File: src/rtl/sigmoid_vector_unit.sv
// rtl/sigmoid_vector_unit.sv - streams NUM_ELEMS elements through a sigmoid LUT into a result memory.
// Optional build macro SIGMOID_SAT_EN: saturate out-of-range elements to the last LUT entry.
module sigmoid_vector_unit #(
    parameter int width          = 8,
    parameter int X_depth_bits   = 3,
    parameter int A_depth_bits   = 3,
    parameter int SIG_depth_bits = 8,
    parameter int NUM_ELEMS      = 8
) (
    input  logic                      clk,
    input  logic                      aresetn,
    input  logic                      Start,
    output logic                      Busy,
    output logic                      Done,
    output logic                      X_read_en,
    output logic [X_depth_bits-1:0]   X_read_address,
    input  logic [width-1:0]          X_read_data_out,
    output logic                      SIG_read_en,
    output logic [SIG_depth_bits-1:0] SIG_read_address,
    input  logic [width-1:0]          SIG_read_data_out,
    output logic                      A_write_en,
    output logic [A_depth_bits-1:0]   A_write_address,
    output logic [width-1:0]          A_write_data_in
);

    typedef enum logic [1:0] {
        S_IDLE  = 2'd0,
        S_RUN   = 2'd1,
        S_FLUSH = 2'd2,
        S_DONE  = 2'd3
    } state_t;

    localparam logic [X_depth_bits-1:0] LAST_IDX = X_depth_bits'(NUM_ELEMS - 1);

    state_t                    state_q, state_d;
    logic [X_depth_bits-1:0]   cnt_q, cnt_d;
    logic                      sig_vld_q, wr_vld_q;
    logic [X_depth_bits-1:0]   sig_idx_q, wr_idx_q;
    logic [SIG_depth_bits-1:0] sig_addr;

    always_ff @(posedge clk or negedge aresetn) begin
        if (!aresetn) begin
            state_q <= S_IDLE;
        end else begin
            state_q <= state_d;
        end
    end

    always_comb begin
        state_d = state_q;
        case (state_q)
            S_IDLE:  if (Start) state_d = S_RUN;
            S_RUN:   if (cnt_q == LAST_IDX) state_d = S_FLUSH;
            // Leave once the write of the final element is on the bus this cycle.
            S_FLUSH: if (wr_vld_q && (wr_idx_q == LAST_IDX)) state_d = S_DONE;
            S_DONE:  state_d = S_IDLE;
            default: state_d = S_IDLE;
        endcase
    end

    always_comb begin
        Busy           = (state_q == S_RUN) || (state_q == S_FLUSH);
        Done           = (state_q == S_DONE);
        X_read_en      = (state_q == S_RUN);
        X_read_address = (state_q == S_RUN) ? cnt_q : '0;
    end

    always_comb begin
        cnt_d = '0;
        if ((state_q == S_RUN) && (cnt_q != LAST_IDX)) begin
            cnt_d = cnt_q + 1'b1;
        end
    end

    always_ff @(posedge clk or negedge aresetn) begin
        if (!aresetn) begin
            cnt_q     <= '0;
            sig_vld_q <= 1'b0;
            sig_idx_q <= '0;
            wr_vld_q  <= 1'b0;
            wr_idx_q  <= '0;
        end else begin
            cnt_q     <= cnt_d;
            sig_vld_q <= X_read_en;
            sig_idx_q <= cnt_q;
            wr_vld_q  <= sig_vld_q;
            wr_idx_q  <= sig_idx_q;
        end
    end

    always_comb begin
        sig_addr = X_read_data_out[SIG_depth_bits-1:0];
`ifdef SIGMOID_SAT_EN
        if ((X_read_data_out >> SIG_depth_bits) != '0) begin
            sig_addr = '1;
        end
`endif
    end

    assign SIG_read_en      = sig_vld_q;
    assign SIG_read_address = sig_vld_q ? sig_addr : '0;
    assign A_write_en       = wr_vld_q;
    assign A_write_address  = wr_vld_q ? A_depth_bits'(wr_idx_q) : '0;
    assign A_write_data_in  = wr_vld_q ? SIG_read_data_out : '0;

endmodule

File: config.mk
export PLATFORM = ihp-sg13g2
export DESIGN_NAME = sigmoid_vector_unit
export DESIGN_NICKNAME = d
export VERILOG_FILES = /design/src/rtl/sigmoid_vector_unit.sv
export SDC_FILE = /design/constraint.sdc
export NUM_CORES = 1
export LEC_CHECK = 0
export ABC_CLOCK_PERIOD_IN_PS = 1300
export BUFFER_PORTS_ARGS = -buffer_cell sg13g2_buf_2
export CORE_AREA = 24 24 87 90
export CTS_BUF_LIST = sg13g2_buf_16
export CTS_CLUSTER_DIAMETER = 120
export DETAILED_ROUTE_END_ITERATION = 10
export DIE_AREA = 0 0 111 114
export GPL_TIMING_DRIVEN = 0
export MAX_ROUTING_LAYER = Metal4
export PLACE_DENSITY_LB_ADDON = 0.1
export SLEW_MARGIN = 20
export SYNTH_ARGS = -nofsm -noshare
export SYNTH_HDL_FRONTEND = slang
export SYNTH_SLANG_ARGS = --single-unit
File: constraint.sdc
create_clock -name clk -period 1.3 [get_ports clk]
set_input_delay 0.13 -clock clk [delete_from_list [all_inputs] [get_ports clk]]
set_output_delay 0.13 -clock clk [all_outputs]
set_load 0.1 [all_outputs]
==> metrics.txt <==
max-fanout violation count=0; kind of critical path=register to output pin; GPL Wtd Cong=between 0.6 and 0.7; final hold vios=0; Avg Inst Size Synth=approximately 19 sq um; Area growth, synth to finish=56.66%; crit share post-route=78.66%; CTS resizes=0; Final nets=127; Netlist Area Pre-Place=slightly above 1000 sq um; DR WL/cell=26.03 um; synthesized netlist cell count=54; crit-path most repeated cell=buf_2; Post-CTS Setup Bufs=0; RSZ-0062 raised after global routing=no; Core ar.=around 3800 sq um; wirelength, routed=2785 um; total negative setup slack=0 ns; status=finished, final reports clean; Max Cap Viol=0; DR vias/cell=approximately 4.7; Die Wd=111 um; Slew HR=roughly 91%; Max clock buf depth=2; row cnt=16; Critical Path, Cell by Cell=buf_2, buf_1, and2_1, buf_2; Crit path max-delay family=buffers and inverters; commonest non-fill, non-tap cell in the layout=buf_2; Synth cell types=14; DR pass1 iterations=2; Clock Root Buffer=buf_16; CTS tree=done; Initial Utilization=a little over a quarter; Worst Skew=0.0003757 ns; n_taps=0; I/O pin total=46; Final setup viols=0; clock buffer count from CTS=3; Worst Path Arrival=0.89 ns; Die Span Y=114 um; die area=roughly 13000 sq um; Critical Path Start Type=register; sequential share of the synthesized area=around 62%; Slew Limit Fails=0; via count=500; vias in the first global route=around 540; Clk pin slew, worst setup/hold paths=about 0.020 ns; DR DRC count=0; most frequent cells in the layout=buf_2, and2_1, dfrbpq_1; hpwl dp=approximately 2400 um; first-pass GRT wire length=3996 um; VDD IR max=~5600 uV; PwrDens=1715 nW/um^2; Worst Max-Slew Pin Slew=between 0.2 and 0.25 ns; ANT cells=0; initial antenna violation count=0; DRT antenna net count=0; # hold bufs at CTS=0; Ys Warns=1; worst path required time=about 1.2 ns; CP Max Fanout=8; port buffer count=45; # fillers=236; register bit total from synthesis=13; CP Capture Type=output pin; total global-route track usage=between 4 and 5%; Hold WS=~0.19 ns; leakage=approximately 150 nW; CP bufs+invs=3; largest net degree at the start of global routing=9; Slowest-stage cell, CP=buf_2; share of cells above drive strength 1=between 40% and 50%; clock latency on the worst-skew pair=approximately 0.12 ns; min Tclk post-route=just over 1 ns; CP max stage delay=between 0.2 and 0.25 ns; syn_nets=73; Fmax achieved=between 0.9 and 1 GHz; CTS HTree Levels=1; Iter 0 DRT Violations=22; grt total ovfl=0; clk sinks=13; min-delay worst type=register to register
[per-layer routing]
layer / global-route usage (%) / vias up / wire (um)
Metal4: 0 / 0 / 0
Metal5: - / - / 0
Metal2: 8.369 / 212 / 1621
Metal3: 4.774 / 0 / 1163
Metal1: - / 288 / -
[final timing paths]
kind	from	to	slack, ns	cells after the start
worst max-delay path	A_write_en$_DFF_PN0_	A_write_data_in[6]	0.28	4
worst min-delay path	sig_idx_q[0]$_DFF_PN0_	wr_idx_q[0]$_DFF_PN0_	0.19	0
worst max register to register	cnt_q[0]$_DFF_PN0_	state_q[0]$_DFFE_PN0P_	0.63	3
worst min register to register	sig_idx_q[0]$_DFF_PN0_	wr_idx_q[0]$_DFF_PN0_	0.19	0
max in group asynchronous	aresetn	sig_idx_q[0]$_DFF_PN0_	0.85	2
min in group asynchronous	aresetn	state_q[0]$_DFFE_PN0P_	0.34	2
[per-stage QoR]
stage / utilization [%] / power (mW) / setup WS [ns] / area (sq um) / cells
floorplan: - / 2.014 / 0.1373 / 1022 / 54
global placement: 37.60 / 2.304 / 0.4674 / 1430 / 99
detailed placement: 38.36 / 2.321 / 0.4034 / 1459 / 103
CTS: 42.08 / 2.772 / 0.2651 / 1600 / 107
global route: 42.08 / 2.859 / 0.1720 / 1600 / 107
finish: 42.08 / 2.745 / 0.2775 / 1600 / 107
[Yosys cell counts]
| cell | instances | area share, % |
|---|---|---|
| nand2_1 | 2 | 1.4 |
| dfrbpq_1 | 13 | 62 |
| xor2_1 | 1 | 1.4 |
| nor2_1 | 3 | 2.1 |
| nand2b_2 | 1 | 1.4 |
| and2_1 | 23 | 20 |
| buf_2 | 1 | 0.89 |
| nand2b_1 | 1 | 0.89 |
| o21ai_1 | 3 | 2.7 |
| nand3_1 | 1 | 0.89 |
| nand4_1 | 2 | 2.1 |
| inv_4 | 1 | 1.1 |
| or2_1 | 1 | 0.89 |
| xnor2_1 | 1 | 1.4 |
[worst reg2reg max path, stage by stage (launching register included)]
cell and delay, ns:
dfrbpq_1 0.26, nand4_1 0.16, o21ai_1 0.07, o21ai_1 0.06
[cell families (layout without fill, tap and decap cells)]
logic type	Yosys count	count (layout)	share of synthesized area, %
and+or+nand+nor	34	34	30.20
DFF	13	13	62.34
AOI/OAI and AO/OA	3	3	2.664
xor gates and xnor gates	2	2	2.842
buffers and inverters	2	55	1.954
[power breakdown]
part,internal (mW),switching (mW)
sequential,0.776,0.0809
clock,0.338,0.106
combinational,0.294,1.15
[state kept, by name, summed over array words and instances (netlist names)]
signal	cells
SIG_read_en	1
cnt_q	3
sig_idx_q	3
state_q	2
wr_idx_q	3
A_write_en	1
[final cells by class]
cell class	count	area (sq um)	area share (%)
multi-input combinational	39	364.7	22.79
timing repair buffer	49	437.3	27.32
sequential	13	636.9	39.80
buffer	1	9.072	0.5669
clock buffer	3	136.1	8.503
inverter	1	10.89	0.6803
clock inverter	1	5.443	0.3401
(Power assumes the default switching activity.)
